**config.mk**
```make
export PLATFORM = asap7
export DESIGN_NAME = led_blink_arbiter_flat
export DESIGN_NICKNAME = d
export VERILOG_FILES = /design/src/rtl/led_blink_arbiter_if.sv /design/src/rtl/led_blink_arbiter.sv /design/src/flat_wrapper.sv
export SDC_FILE = /design/constraint.sdc
export NUM_CORES = 1
export LEC_CHECK = 0
export ABC_AREA = 1
export BUFFER_PORTS_ARGS = -buffer_cell BUFx2_ASAP7_75t_R
export CELL_PAD_IN_SITES_DETAIL_PLACEMENT = 1
export CELL_PAD_IN_SITES_GLOBAL_PLACEMENT = 1
export CORE_UTILIZATION = 49
export CORNER = WC
export CTS_CLUSTER_DIAMETER = 8
export CTS_CLUSTER_SIZE = 24
export DETAILED_ROUTE_END_ITERATION = 8
export PLACE_DENSITY_LB_ADDON = 0.1
export REMOVE_ABC_BUFFERS = 1
export SLEW_MARGIN = 20
export SYNTH_ARGS = -nofsm -noshare
export SYNTH_HDL_FRONTEND = slang
export SYNTH_SLANG_ARGS = --single-unit
```
**constraint.sdc**
```tcl
# times in ps, capacitances in fF
create_clock -name clk -period 660 [get_ports clk]
set_input_delay 66 -clock clk [delete_from_list [all_inputs] [get_ports clk]]
set_output_delay 66 -clock clk [all_outputs]
set_load 2 [all_outputs]
```
**src/rtl/led_blink_arbiter_if.sv**
```systemverilog
// Request/grant bundle between the LED requesters and led_blink_arbiter.
// master: requester side (drives req, colour, count); slave: the arbiter.
interface led_blink_arbiter_if #(
    parameter int NUM_REQ = 4,
    parameter int ID_W    = 2
) ();
    logic [NUM_REQ-1:0]   req;
    logic [3*NUM_REQ-1:0] req_color;
    logic [4*NUM_REQ-1:0] req_count;
    logic [NUM_REQ-1:0]   gnt;
    logic                 done;
    logic [ID_W-1:0]      done_id;
    logic                 busy;

    modport master (
        output req, req_color, req_count,
        input  gnt, done, done_id, busy
    );

    modport slave (
        input  req, req_color, req_count,
        output gnt, done, done_id, busy
    );
endinterface

```
**src/rtl/led_blink_arbiter.sv**
```systemverilog
// led_blink_arbiter: shares the RGB LED between NUM_REQ requesters.
// One requester is granted at a time; its colour blinks req_count times
// (ON and OFF phases of HALF_PERIOD cycles each), completion is pulsed on
// done/done_id, then the LED stays dark for GAP_CYCLES before the next grant.
// Define LED_ARB_ROUND_ROBIN_EN for round-robin arbitration; otherwise the
// lowest-index request wins (fixed priority).
module led_blink_arbiter #(
    parameter int NUM_REQ     = 4,
    parameter int CNT_W       = 24,
    parameter int HALF_PERIOD = 4000000,
    parameter int GAP_CYCLES  = 8000000,
    parameter int ID_W        = 2
) (
    input  logic              clk,
    input  logic              rst_n,
    led_blink_arbiter_if.slave bus,
    output logic              redled,
    output logic              greenled,
    output logic              blueled
);

    typedef enum logic [1:0] {
        ST_IDLE,
        ST_ON,
        ST_OFF,
        ST_GAP
    } state_t;

    localparam logic [CNT_W-1:0] HALF_LAST = CNT_W'(HALF_PERIOD - 1);
    // A zero-length gap still spends a single cycle in GAP.
    localparam logic [CNT_W-1:0] GAP_LAST  = CNT_W'((GAP_CYCLES == 0) ? 0 : GAP_CYCLES - 1);

    // Per-requester views of the packed colour/count buses.
    logic [2:0] color_arr [NUM_REQ];
    logic [3:0] count_arr [NUM_REQ];

    genvar gi;
    generate
        for (gi = 0; gi < NUM_REQ; gi++) begin : g_slice
            assign color_arr[gi] = bus.req_color[3*gi +: 3];
            assign count_arr[gi] = bus.req_count[4*gi +: 4];
        end
    endgenerate

    state_t             state_q, state_d;
    logic [CNT_W-1:0]   cnt_q, cnt_d;
    logic [3:0]         rem_q, rem_d;
    logic [2:0]         color_q, color_d;
    logic [ID_W-1:0]    id_q, id_d;
    logic [NUM_REQ-1:0] gnt_q, gnt_d;
    logic               done_q, done_d;
    logic [ID_W-1:0]    done_id_q, done_id_d;
    logic               busy_q, busy_d;
    logic [2:0]         led_q, led_d;

    logic               win_valid;
    logic [ID_W-1:0]    win_idx;

`ifdef LED_ARB_ROUND_ROBIN_EN
    logic [ID_W-1:0]    ptr_q, ptr_d;
    int                 rr_pos;
    logic [ID_W-1:0]    rr_idx;

    // Round-robin: first asserted request at or after the pointer, wrapping.
    always_comb begin
        win_valid = 1'b0;
        win_idx   = '0;
        rr_pos    = 0;
        rr_idx    = '0;
        for (int i = 0; i < NUM_REQ; i++) begin
            rr_pos = int'(ptr_q) + i;
            if (rr_pos >= NUM_REQ) begin
                rr_pos = rr_pos - NUM_REQ;
            end
            rr_idx = ID_W'(rr_pos);
            if (!win_valid && bus.req[rr_idx]) begin
                win_valid = 1'b1;
                win_idx   = rr_idx;
            end
        end
    end
`else
    // Fixed priority: the lowest asserted index wins.
    always_comb begin
        win_valid = 1'b0;
        win_idx   = '0;
        for (int i = 0; i < NUM_REQ; i++) begin
            if (!win_valid && bus.req[ID_W'(i)]) begin
                win_valid = 1'b1;
                win_idx   = ID_W'(i);
            end
        end
    end
`endif

    // Next-state logic for the grant / blink / gap sequencer.
    always_comb begin
        state_d   = state_q;
        cnt_d     = cnt_q;
        rem_d     = rem_q;
        color_d   = color_q;
        id_d      = id_q;
        gnt_d     = '0;
        done_d    = 1'b0;
        done_id_d = done_id_q;
`ifdef LED_ARB_ROUND_ROBIN_EN
        ptr_d     = ptr_q;
`endif
        case (state_q)
            ST_IDLE: begin
                if (win_valid) begin
                    gnt_d[win_idx] = 1'b1;
                    color_d        = color_arr[win_idx];
                    rem_d          = count_arr[win_idx];
                    id_d           = win_idx;
                    cnt_d          = '0;
`ifdef LED_ARB_ROUND_ROBIN_EN
                    ptr_d = (win_idx == ID_W'(NUM_REQ - 1)) ? '0 : win_idx + 1'b1;
`endif
                    // A zero-count request completes in its grant cycle.
                    if (count_arr[win_idx] == 4'd0) begin
                        state_d   = ST_GAP;
                        done_d    = 1'b1;
                        done_id_d = win_idx;
                    end else begin
                        state_d = ST_ON;
                    end
                end
            end
            ST_ON: begin
                if (cnt_q == HALF_LAST) begin
                    cnt_d   = '0;
                    state_d = ST_OFF;
                end else begin
                    cnt_d = cnt_q + 1'b1;
                end
            end
            ST_OFF: begin
                if (cnt_q == HALF_LAST) begin
                    cnt_d = '0;
                    rem_d = rem_q - 1'b1;
                    if (rem_q == 4'd1) begin
                        state_d   = ST_GAP;
                        done_d    = 1'b1;
                        done_id_d = id_q;
                    end else begin
                        state_d = ST_ON;
                    end
                end else begin
                    cnt_d = cnt_q + 1'b1;
                end
            end
            ST_GAP: begin
                if (cnt_q == GAP_LAST) begin
                    cnt_d   = '0;
                    state_d = ST_IDLE;
                end else begin
                    cnt_d = cnt_q + 1'b1;
                end
            end
            default: begin
                state_d = ST_IDLE;
                cnt_d   = '0;
            end
        endcase
    end

    // Outputs follow the next state so they are registered with it.
    always_comb begin
        busy_d = (state_d != ST_IDLE);
        led_d  = (state_d == ST_ON) ? color_d : 3'b000;
    end

    // State and output registers; reset drops LEDs and busy immediately.
    always_ff @(posedge clk or negedge rst_n) begin
        if (!rst_n) begin
            state_q   <= ST_IDLE;
            cnt_q     <= '0;
            rem_q     <= '0;
            color_q   <= '0;
            id_q      <= '0;
            gnt_q     <= '0;
            done_q    <= 1'b0;
            done_id_q <= '0;
            busy_q    <= 1'b0;
            led_q     <= '0;
`ifdef LED_ARB_ROUND_ROBIN_EN
            ptr_q     <= '0;
`endif
        end else begin
            state_q   <= state_d;
            cnt_q     <= cnt_d;
            rem_q     <= rem_d;
            color_q   <= color_d;
            id_q      <= id_d;
            gnt_q     <= gnt_d;
            done_q    <= done_d;
            done_id_q <= done_id_d;
            busy_q    <= busy_d;
            led_q     <= led_d;
`ifdef LED_ARB_ROUND_ROBIN_EN
            ptr_q     <= ptr_d;
`endif
        end
    end

    assign bus.gnt     = gnt_q;
    assign bus.done    = done_q;
    assign bus.done_id = done_id_q;
    assign bus.busy    = busy_q;
    assign redled      = led_q[2];
    assign greenled    = led_q[1];
    assign blueled     = led_q[0];

endmodule

```
**src/flat_wrapper.sv**
```systemverilog
// flat-port wrapper written by rule: the top's interface ports become plain ports
module led_blink_arbiter_flat 
#(
    parameter int NUM_REQ     = 4,
    parameter int CNT_W       = 24,
    parameter int HALF_PERIOD = 4000000,
    parameter int GAP_CYCLES  = 8000000,
    parameter int ID_W        = 2
)
  (clk, rst_n, redled, greenled, blueled, bus_req, bus_req_color, bus_req_count, bus_gnt, bus_done, bus_done_id, bus_busy);
  led_blink_arbiter_if #(.NUM_REQ(NUM_REQ), .ID_W(ID_W)) bus_i ();
  input  logic clk;
  input  logic rst_n;
  output logic redled;
  output logic greenled;
  output logic blueled;
  input wire logic [$bits(bus_i.req)-1:0] bus_req;
  input wire logic [$bits(bus_i.req_color)-1:0] bus_req_color;
  input wire logic [$bits(bus_i.req_count)-1:0] bus_req_count;
  output wire logic [$bits(bus_i.gnt)-1:0] bus_gnt;
  output wire logic [$bits(bus_i.done)-1:0] bus_done;
  output wire logic [$bits(bus_i.done_id)-1:0] bus_done_id;
  output wire logic [$bits(bus_i.busy)-1:0] bus_busy;
  assign bus_i.req = bus_req;
  assign bus_i.req_color = bus_req_color;
  assign bus_i.req_count = bus_req_count;
  assign bus_gnt = bus_i.gnt;
  assign bus_done = bus_i.done;
  assign bus_done_id = bus_i.done_id;
  assign bus_busy = bus_i.busy;
  led_blink_arbiter #(.NUM_REQ(NUM_REQ), .CNT_W(CNT_W), .HALF_PERIOD(HALF_PERIOD), .GAP_CYCLES(GAP_CYCLES), .ID_W(ID_W)) u_core (.clk(clk), .rst_n(rst_n), .bus(bus_i), .redled(redled), .greenled(greenled), .blueled(blueled));
endmodule
```
==> After elaboration in Yosys (flattened, before gate mapping) <==
Index checks and enable logic that the tools add are counted.
{ "op_classes": {"n_addsub": 2, "magnitude_cmp": 3, "eq_ne": 11, "muxes": 40, "n_bitwise": 1, "reduce_logical": 11} }
{ "op_table": {"columns": ["operator", "n"], "rows": [
  ["$mux W24", 3],
  ["$pmux W24 S3", 1],
  ["$add A24 B1 Y24 const B", 1],
  ["$eq A24 B22 Y1 const B", 1],
  ["$eq A24 B23 Y1 const B", 1],
  ["$mux W4", 6],
  ["$mux W2", 10],
  ["$mux W3", 5],
  ["$bmux W4 S2", 1],
  ["$mux W1", 8],
  ["$ne A2 B1 Y1 const B", 4],
  ["$pmux W2 S4", 1],
  ["$pmux W4 S2", 1],
  ["$bmux W3 S2", 1],
  ["$reduce_and A5 Y1", 1],
  ["$eq A2 B1 Y1 const B", 2],
  ["$eq A2 B2 Y1 const B", 2],
  ["$eq A4 B1 Y1 const B", 1],
  ["$logic_not A4 Y1", 1],
  ["$pmux W2 S2", 1],
  ["$reduce_bool A2 Y1", 2],
  ["$sub A4 B1 Y4 const B", 1],
  ["$ge A3 B3 Y1 const B", 1],
  ["$lt A1 B3 Y1 const B", 1],
  ["other kinds (10)", 11]
]} }
{ "totals": {"ff_bits": 46, "in_bits": 34, "output_inout_bits": 11, "wordCells": 78} }

==> Longest topological paths before layout <==
Gate-level depths: netlist of run 1.
{ "logic_depth": {"word_depth": 14, "depth_mapped": 11, "ltp_nobuf": 10} }

==> Least setup slack after synthesis of run 1 <==
No wires, ideal clock.
{ "synth_path": {"path_kind": "register to register", "start": "register u_core.state_q[0]", "end": "register u_core.cnt_q[18]", "setup_time_ps": 35.8, "arrival_time_ps": 427.8, "required_time_ps": 624.2, "slack_ps": 196.4, "stages_incl_launch_ff": 10, "n_path_buf": 1, "synth_period_minus_slack_ps": 463.6, "path_cell_list": "DFFASRHQNx1 -> NAND2x2 -> OR3x2 -> NAND2x2 -> NOR2x2 -> AND3x1 -> BUFx6f -> NAND2x2 -> AND2x4 -> NOR2x2"} }
{ "synth_via": {"elab_chain_len": 3, "elab_cells_between_ends": 7, "classes_between": "eq/ne (4); mux (1); reduce/logical (2)"} }
{ "synth_rtl": {"columns": ["element", "line", "rtl"], "rows": [
  ["start, declared", "led_blink_arbiter.sv:45", "state_t state_q, state_d;"],
  ["start signal, assigned", "led_blink_arbiter.sv:191", "state_q <= state_d;"],
  ["$eq A2 B1 Y1 / $eq A2 B2 Y1 (equally long branches)", "led_blink_arbiter.sv:109", "case (state_q)"],
  ["$reduce_or A2 Y1 (no line)", null, null],
  ["$pmux W24 S3", "led_blink_arbiter.sv:109", null],
  ["end signal, assigned", "led_blink_arbiter.sv:192", "cnt_q <= cnt_d;"],
  ["end, declared", "led_blink_arbiter.sv:46", "logic [CNT_W-1:0] cnt_q, cnt_d;"]
]} }
Parallel ways exist; a longest one is shown, timed or not.
A chain may end at the register's enable or synchronous reset.

==> Worst setup path after layout of run 1 <==
Ends and elaborated chain as after synthesis.

==> impl_metrics.tcl, run 1 <==
set metrics [dict create \
    grt_overflow_total 0 \
    synthToLayoutAreaGrowth_pct 14.9 \
    die_w_um 11.0 \
    ios 45 \
    grt_max_degree 29 \
    synth-main-ff-cell "DFFASRHQNx1" \
    internal_power_uw 82.9 \
    finalWirelength_um 707 \
    avgSynthCellArea_sq_um 0.131 \
    rows 32 \
    start_util 0.514 \
    cts_inserted_buffers 5 \
    root_buffer "BUFx2" \
    max_stage_delay_ps 146 \
    wl_m2_um 293 \
    drive_above_1_share 0.231 \
    nets 406 \
    h-tree-depth 2 \
    wl_m4_um 41 \
    fin_crit_ps 535 \
    ant_nets 0 \
    clkSinkCount 42 \
    dpl.hpwl_um 574 \
    fmax_ghz 1.87 \
    crit_required_ps 714 \
    syn-cell-area_sq_um 39.6 \
    ys_async_sr_fraction 1.00 \
    clock_latency_ps 81 \
    core_area_sq_um 77.0 \
    rsz0062_at_grt "no" \
    grt_pass1_vias 2609 \
    vias 2576 \
    wl_m3_um 347 \
    placed_cells 427 \
    first_pass_iters 3 \
    ys_ff_latch 42 \
    pwr-share-comb 0.233 \
    final_cells 437 \
    yosysSeqAreaShare 0.403 \
    worstSetupStartpointType "flip-flop" \
    endpoint_kind "flip-flop" \
    crit_start "u_core.state_q[0]$_DFF_PN0_" \
    grt_pass1_wl_um 1220 \
    die_area_sq_um 121 \
    wl_per_cell_um 1.62 \
    synth_cell_type_count 30 \
    die_h_um 11.0 \
    rr_startpoint "u_core.state_q[0]$_DFF_PN0_" \
    clock-skew-final_ps 8.48 \
    tritoncts "done" \
    worstPathArrival_ps 589 \
    power.density_nw_per_um2 2740 \
    fin_tns_setup_ps 0 \
    antenna_cells 0 \
    synthCells 302 \
    drc 0 \
    crit_end "u_core.cnt_q[18]$_DFFE_PN0P_" \
    power_frac_seq 0.479 \
    first_iter_violations 57 \
    finalHoldViolCount 0 \
    worst_pin_slew_ps 186 \
    path_cells "NAND2x2 -> OR3x2 -> NAND2x2 -> NOR2x2 -> AND3x1 -> NAND2x2 -> AND2x4 -> NOR2x2" \
    cp_common_cell "NAND2x2" \
    ir_worst_vdd_mv 1.22 \
    final_common_cell "INVx1" \
    p_sw_uw 41.3 \
    max_cap_viol_count 0 \
    reg2reg_to "u_core.cnt_q[18]$_DFFE_PN0P_" \
    pwr-share-clk 0.289 \
    yosys_warnings 1 \
    critPathKind "reg2reg" \
    fin_util 0.591 \
    design_power_total_uw 125 \
    slew_violations 0 \
    fin_ws_ps 125 \
    slew_headroom 0.420 \
    groute.usage.overall 0.0767 \
    cts.clk_slew.worst_paths_ps 61 \
    status "finished, final reports clean" \
    crit_family "simple AND/OR/NAND/NOR gates" \
    routed_via_density 5.89 \
    worst_r2r_path_depth 8 \
    p_leak_uw 0.462 \
    cp.depth 8 \
    post-cts-setup-buffers 0 \
    critPathBufInv 0 \
    p_sw_frac 0.331 \
    hp-class "in2async" \
    setup_viol 0 \
    fin_crit_sh 0.810 \
    place_congestion 0.558 \
    pre_cts_ws_ps 137 \
    io_buffers 25 \
    critPathMaxFanout 7 \
    final_cell_mix "INVx1, NOR2x1, DFFASRHQNx1, TIEHIx1, BUFx2" \
    clockBufferDepth 2 \
    slowest_stage "DFFASRHQNx1" \
    reg2reg_slack_ps 125 \
]
-- power by group through the flow --
stage	Combinational [uW]	Sequential (uW)	Clock (uW)
6_report	29.0	59.7	36.0
5_1_grt	30.9	60.2	37.9
4_1_cts	29.0	59.8	36.6
3_5_place_dp	28.7	61.2	0
3_3_place_gp	28.2	60.9	0
2_1_floorplan	24.0	60.3	0
-- metal layers --
layer	vias to the layer above	part of all wire	GRT usage
M5	0	0.034	0.0199
M7	-	0	0
M4	25	0.058	0.0195
M1	1042	-	-
M6	0	0	0
M3	89	0.49	0.156
M2	1420	0.41	0.179
-- cell families after synthesis --
logic type | Yosys count | share of synthesized area
buffers and inverters | 57 | 0.0748
and+or+nand+nor | 146 | 0.360
xor gates and xnor gates | 1 | 0.00405
DFF | 42 | 0.403
other | 2 | 0.00221
AOI/OAI and AO/OA | 54 | 0.156
-- final cells by class --
type / instances / area [sq um]
inverter: 49 / 2.23
clock buffer: 7 / 0.773
fill: 613 / 31.5
timing repair buffer: 28 / 2.04
tie: 45 / 1.97
clock inverter: 1 / 0.0729
tap: 64 / 1.87
multi-input combinational: 201 / 20.6
sequential: 42 / 15.9
-- synth_stat cells (2+ instances only) --
cell         number  area [sq um]
INVx1            45          1.97
NOR2x1           43          3.76
DFFASRHQNx1      42          15.9
NAND2x1          30          2.62
AO21x1           22          1.92
AND3x1           20          1.75
AND2x2           19          1.66
OAI21x1          12          1.40
AOI211x1          8          1.40
AOI21x1           7         0.816
NAND2x2           7          1.02
BUFx2             6         0.437
OR2x2             6         0.525
NOR2x2            5         0.729
OR3x1             4         0.350
AND4x1            3         0.306
AOI22x1           3         0.437
INVx2             3         0.175
AND3x2            2         0.204
BUFx6f            2         0.292
NAND3x1           2         0.321
NAND3x2           2         0.583
OA21x2            2         0.204
-- worst reg2reg max path: cells and delay by family, from the launching register on --
family,cells,stage delay (ps)
and+or+nand+nor,8,362
DFF,1,146
-- per-stage QoR --
stage               instance area (sq um)  hold slack (ps)
floorplan                            40.7             37.8
global placement                     44.5             82.2
detailed placement                   44.5             82.8
CTS                                  45.4            0.582
global route                         45.5             23.4
finish                               45.5             25.2
-- registers in the layout, summed over array words and instances (netlist names) --
register            cells
u_core.cnt_q           24
u_core.rem_q            4
u_core.color_q          3
u_core.led_q            3
u_core.bus.gnt          2
u_core.state_q          2
u_core.bus.busy         1
u_core.bus.done         1
u_core.bus.done_id      1
u_core.id_q             1
-- repair_timing --
| item | 4_1_cts | 5_1_grt |
|---|---|---|
| endpoints found under the hold margin | 14 | 1 |
| hold buffers | 1 | 1 |
| gates resized for setup | 0 | 0 |
-- how the worst min path moves through the flow --
stage,from,to,depth (start not counted)
2_1_floorplan,rst_n,u_core.bus.busy$_DFF_PN0_,0
3_3_place_gp,u_core.bus.done_id[0]$_DFFE_PN0P_,u_core.bus.done_id[0]$_DFFE_PN0P_,1
3_5_place_dp,rst_n,u_core.cnt_q[21]$_DFFE_PN0P_,1
4_1_cts,rst_n,u_core.cnt_q[21]$_DFFE_PN0P_,2
5_1_grt,rst_n,u_core.cnt_q[21]$_DFFE_PN0P_,3
6_report,rst_n,u_core.cnt_q[21]$_DFFE_PN0P_,3
Power figures use the tool's default switching activity.
==> run 2, diff against run 1 <==
--- a/config.mk
+++ b/config.mk
@@ -9,7 +9,7 @@
 export BUFFER_PORTS_ARGS = -buffer_cell BUFx2_ASAP7_75t_R
 export CELL_PAD_IN_SITES_DETAIL_PLACEMENT = 1
 export CELL_PAD_IN_SITES_GLOBAL_PLACEMENT = 1
-export CORE_UTILIZATION = 49
+export CORE_UTILIZATION = 41
 export CORNER = WC
 export CTS_CLUSTER_DIAMETER = 8
 export CTS_CLUSTER_SIZE = 24
==> constraint.sdc (replaced) <==
# times in ps, capacitances in fF
create_clock -name clk -period 450 [get_ports clk]
set_input_delay 45 -clock clk [delete_from_list [all_inputs] [get_ports clk]]
set_output_delay 45 -clock clk [all_outputs]
set_load 2 [all_outputs]
==> run 2 against run 1 <==
Against the previous run: combinational power is 80% higher; final area is 10% higher; sequential cell count stayed put; clock skew is 0.54 ps higher; critical path depth is 2 higher; routed wire length is 10% higher; highest routed layer unchanged.
==> impl_metrics.tcl, run 2 (synthesis gave the netlist of run 1 again) <==
set metrics [dict create \
    first_iter_violations 30 \
    cts.clk_slew.worst_paths_ps 60 \
    drive_above_1_share 0.343 \
    slew_headroom 0.543 \
    p_leak_uw 0.573 \
    h-tree-depth 2 \
    synthToLayoutAreaGrowth_pct 26.5 \
    vias 2830 \
    max_cap_viol_count 0 \
    ios 45 \
    rsz0062_at_grt "yes" \
    fin_crit_sh 0.971 \
    die_w_um 11.8 \
    core_area_sq_um 95.0 \
    largest_register "u_core.cnt_q" \
    rows 36 \
    fmax_ghz 2.29 \
    grt_overflow_total 0 \
    grt_pass1_wl_um 1270 \
    dpl.hpwl_um 615 \
    fin_crit_ps 437 \
    clkSinkCount 42 \
    grt_max_degree 22 \
    clock-skew-final_ps 9.01 \
    die_h_um 11.8 \
    design_power_total_uw 178 \
    endpoint_kind "flip-flop" \
    antenna_cells 0 \
    finalHoldViolCount 0 \
    slew_violations 0 \
    ant_nets 0 \
    wl_per_cell_um 1.56 \
    fin_util 0.527 \
    largest_registers "u_core.cnt_q: 24 flops, u_core.rem_q: 4 flops" \
    ir_worst_vdd_mv 1.44 \
    worst_pin_slew_ps 146 \
    drc 0 \
    path_cells "NAND2x1 -> NOR2x1 -> NAND2x1 -> NOR2x1 -> AO21x1 -> NAND2x1 -> NOR2x1 -> BUFx6f -> NOR2x2 -> AND2x2" \
    start_util 0.416 \
    io_buffers 25 \
    first_pass_iters 4 \
    worstPathArrival_ps 494 \
    slowest_stage "DFFASRHQNx1" \
    root_buffer "BUFx2" \
    clock_latency_ps 82 \
    nets 461 \
    crit_required_ps 507 \
    status "finished, final reports clean" \
    place_congestion 0.532 \
    grt_pass1_vias 2898 \
    power.density_nw_per_um2 3560 \
    finalWirelength_um 779 \
    critPathKind "reg2reg" \
    final_cell_mix "BUFx2, INVx1, NOR2x1, DFFASRHQNx1, TIEHIx1" \
    die_area_sq_um 140 \
    critPathMaxFanout 5 \
    setup_viol 0 \
    worstSetupStartpointType "flip-flop" \
    max_stage_delay_ps 110 \
    routed_via_density 5.66 \
    largest_register_ffs 24 \
    final_common_cell "BUFx2" \
    clockBufferDepth 2 \
    cts_inserted_buffers 5 \
    hp-class "in2reg" \
    tritoncts "done" \
    groute.usage.overall 0.0714 \
]
[run 2: cell types whose count changed in the layout (fill, tap and decap cells not counted), moves of 2 or more]
cell     change
NAND2x2      +3
BUFx3        +9
NAND2x1      -2
BUFx10       -2
BUFx6f       +2
BUFx2       +44
[run 2: final cells by class]
| type | instances | area (sq um) |
|---|---|---|
| Fill cell | 705 | 45.0 |
| Tap cell | 72 | 2.10 |
| Tie cell | 45 | 1.97 |
| Clock inverter | 2 | 0.160 |
| Clock buffer | 6 | 0.437 |
| Timing Repair Buffer | 82 | 6.25 |
| Inverter | 49 | 2.25 |
| Multi-Input combinational cell | 202 | 20.9 |
| Sequential cell | 42 | 15.9 |
[run 2: stage by stage]
stage               TNS (ps)  worst slack, ps  instances  hold WS (ps)  instance area [sq um]
finish                     0             13.0        500          10.5                   50.0
global route           -37.1            -8.30        500          8.25                   50.0
CTS                        0             1.10        489          8.99                   48.9
detailed placement         0           0.0984        477          78.6                   47.9
global placement           0             2.85        477          78.4                   47.9
floorplan               -124            -37.8        337          16.8                   40.7
[run 2: timing repair]
action                     in CTS  in global routing
pin swaps                       2                 12
hold endpoints to repair       21                  0
setup buffers                   1                 10
setup endpoints to repair       5                 16
resized for setup               2                 11
hold buffers                    2                  0
cloned                          1                  1
[run 2: per-layer routing]
layer | up-vias | wire [um] | GRT usage
M6 | 0 | 0 | 0
M3 | 85 | 383 | 0.149
M7 | - | 0 | 0
M4 | 35 | 43 | 0.0166
M5 | 0 | 34 | 0.0184
M2 | 1556 | 318 | 0.164
M1 | 1154 | - | -
[run 2: where the power goes]
| group | total, uW | internal, uW | switching (uW) |
|---|---|---|---|
| Sequential | 84.9 | 77.8 | 6.98 |
| Clock | 41.0 | 12.4 | 28.6 |
| Combinational | 52.3 | 25.0 | 26.8 |
[run 2: critical path, delay by kind of cell, from the launching register on]
kind / cells / cell delay (ps)
AOI/OAI and AO/OA: 1 / 42
buffers and inverters: 1 / 39
DFF: 1 / 110
and+or+nand+nor: 8 / 219
[run 2: path summary, 6_finish.rpt]
path | from | endpoint | slack, ps | depth (start not counted)
max | u_core.cnt_q[10]$_DFFE_PN0P_ | u_core.cnt_q[20]$_DFFE_PN0P_ | 13 | 10
min | bus_req_color[1] | u_core.color_q[1]$_DFF_PN0_ | 11 | 4
max reg2reg | u_core.cnt_q[10]$_DFFE_PN0P_ | u_core.cnt_q[20]$_DFFE_PN0P_ | 13 | 10
min reg2reg | u_core.bus.done_id[0]$_DFFE_PN0P_ | u_core.bus.done_id[0]$_DFFE_PN0P_ | 80 | 1
max in group asynchronous | rst_n | u_core.cnt_q[17]$_DFFE_PN0P_ | 374 | 3
min in group asynchronous | rst_n | u_core.cnt_q[4]$_DFFE_PN0P_ | 14 | 3
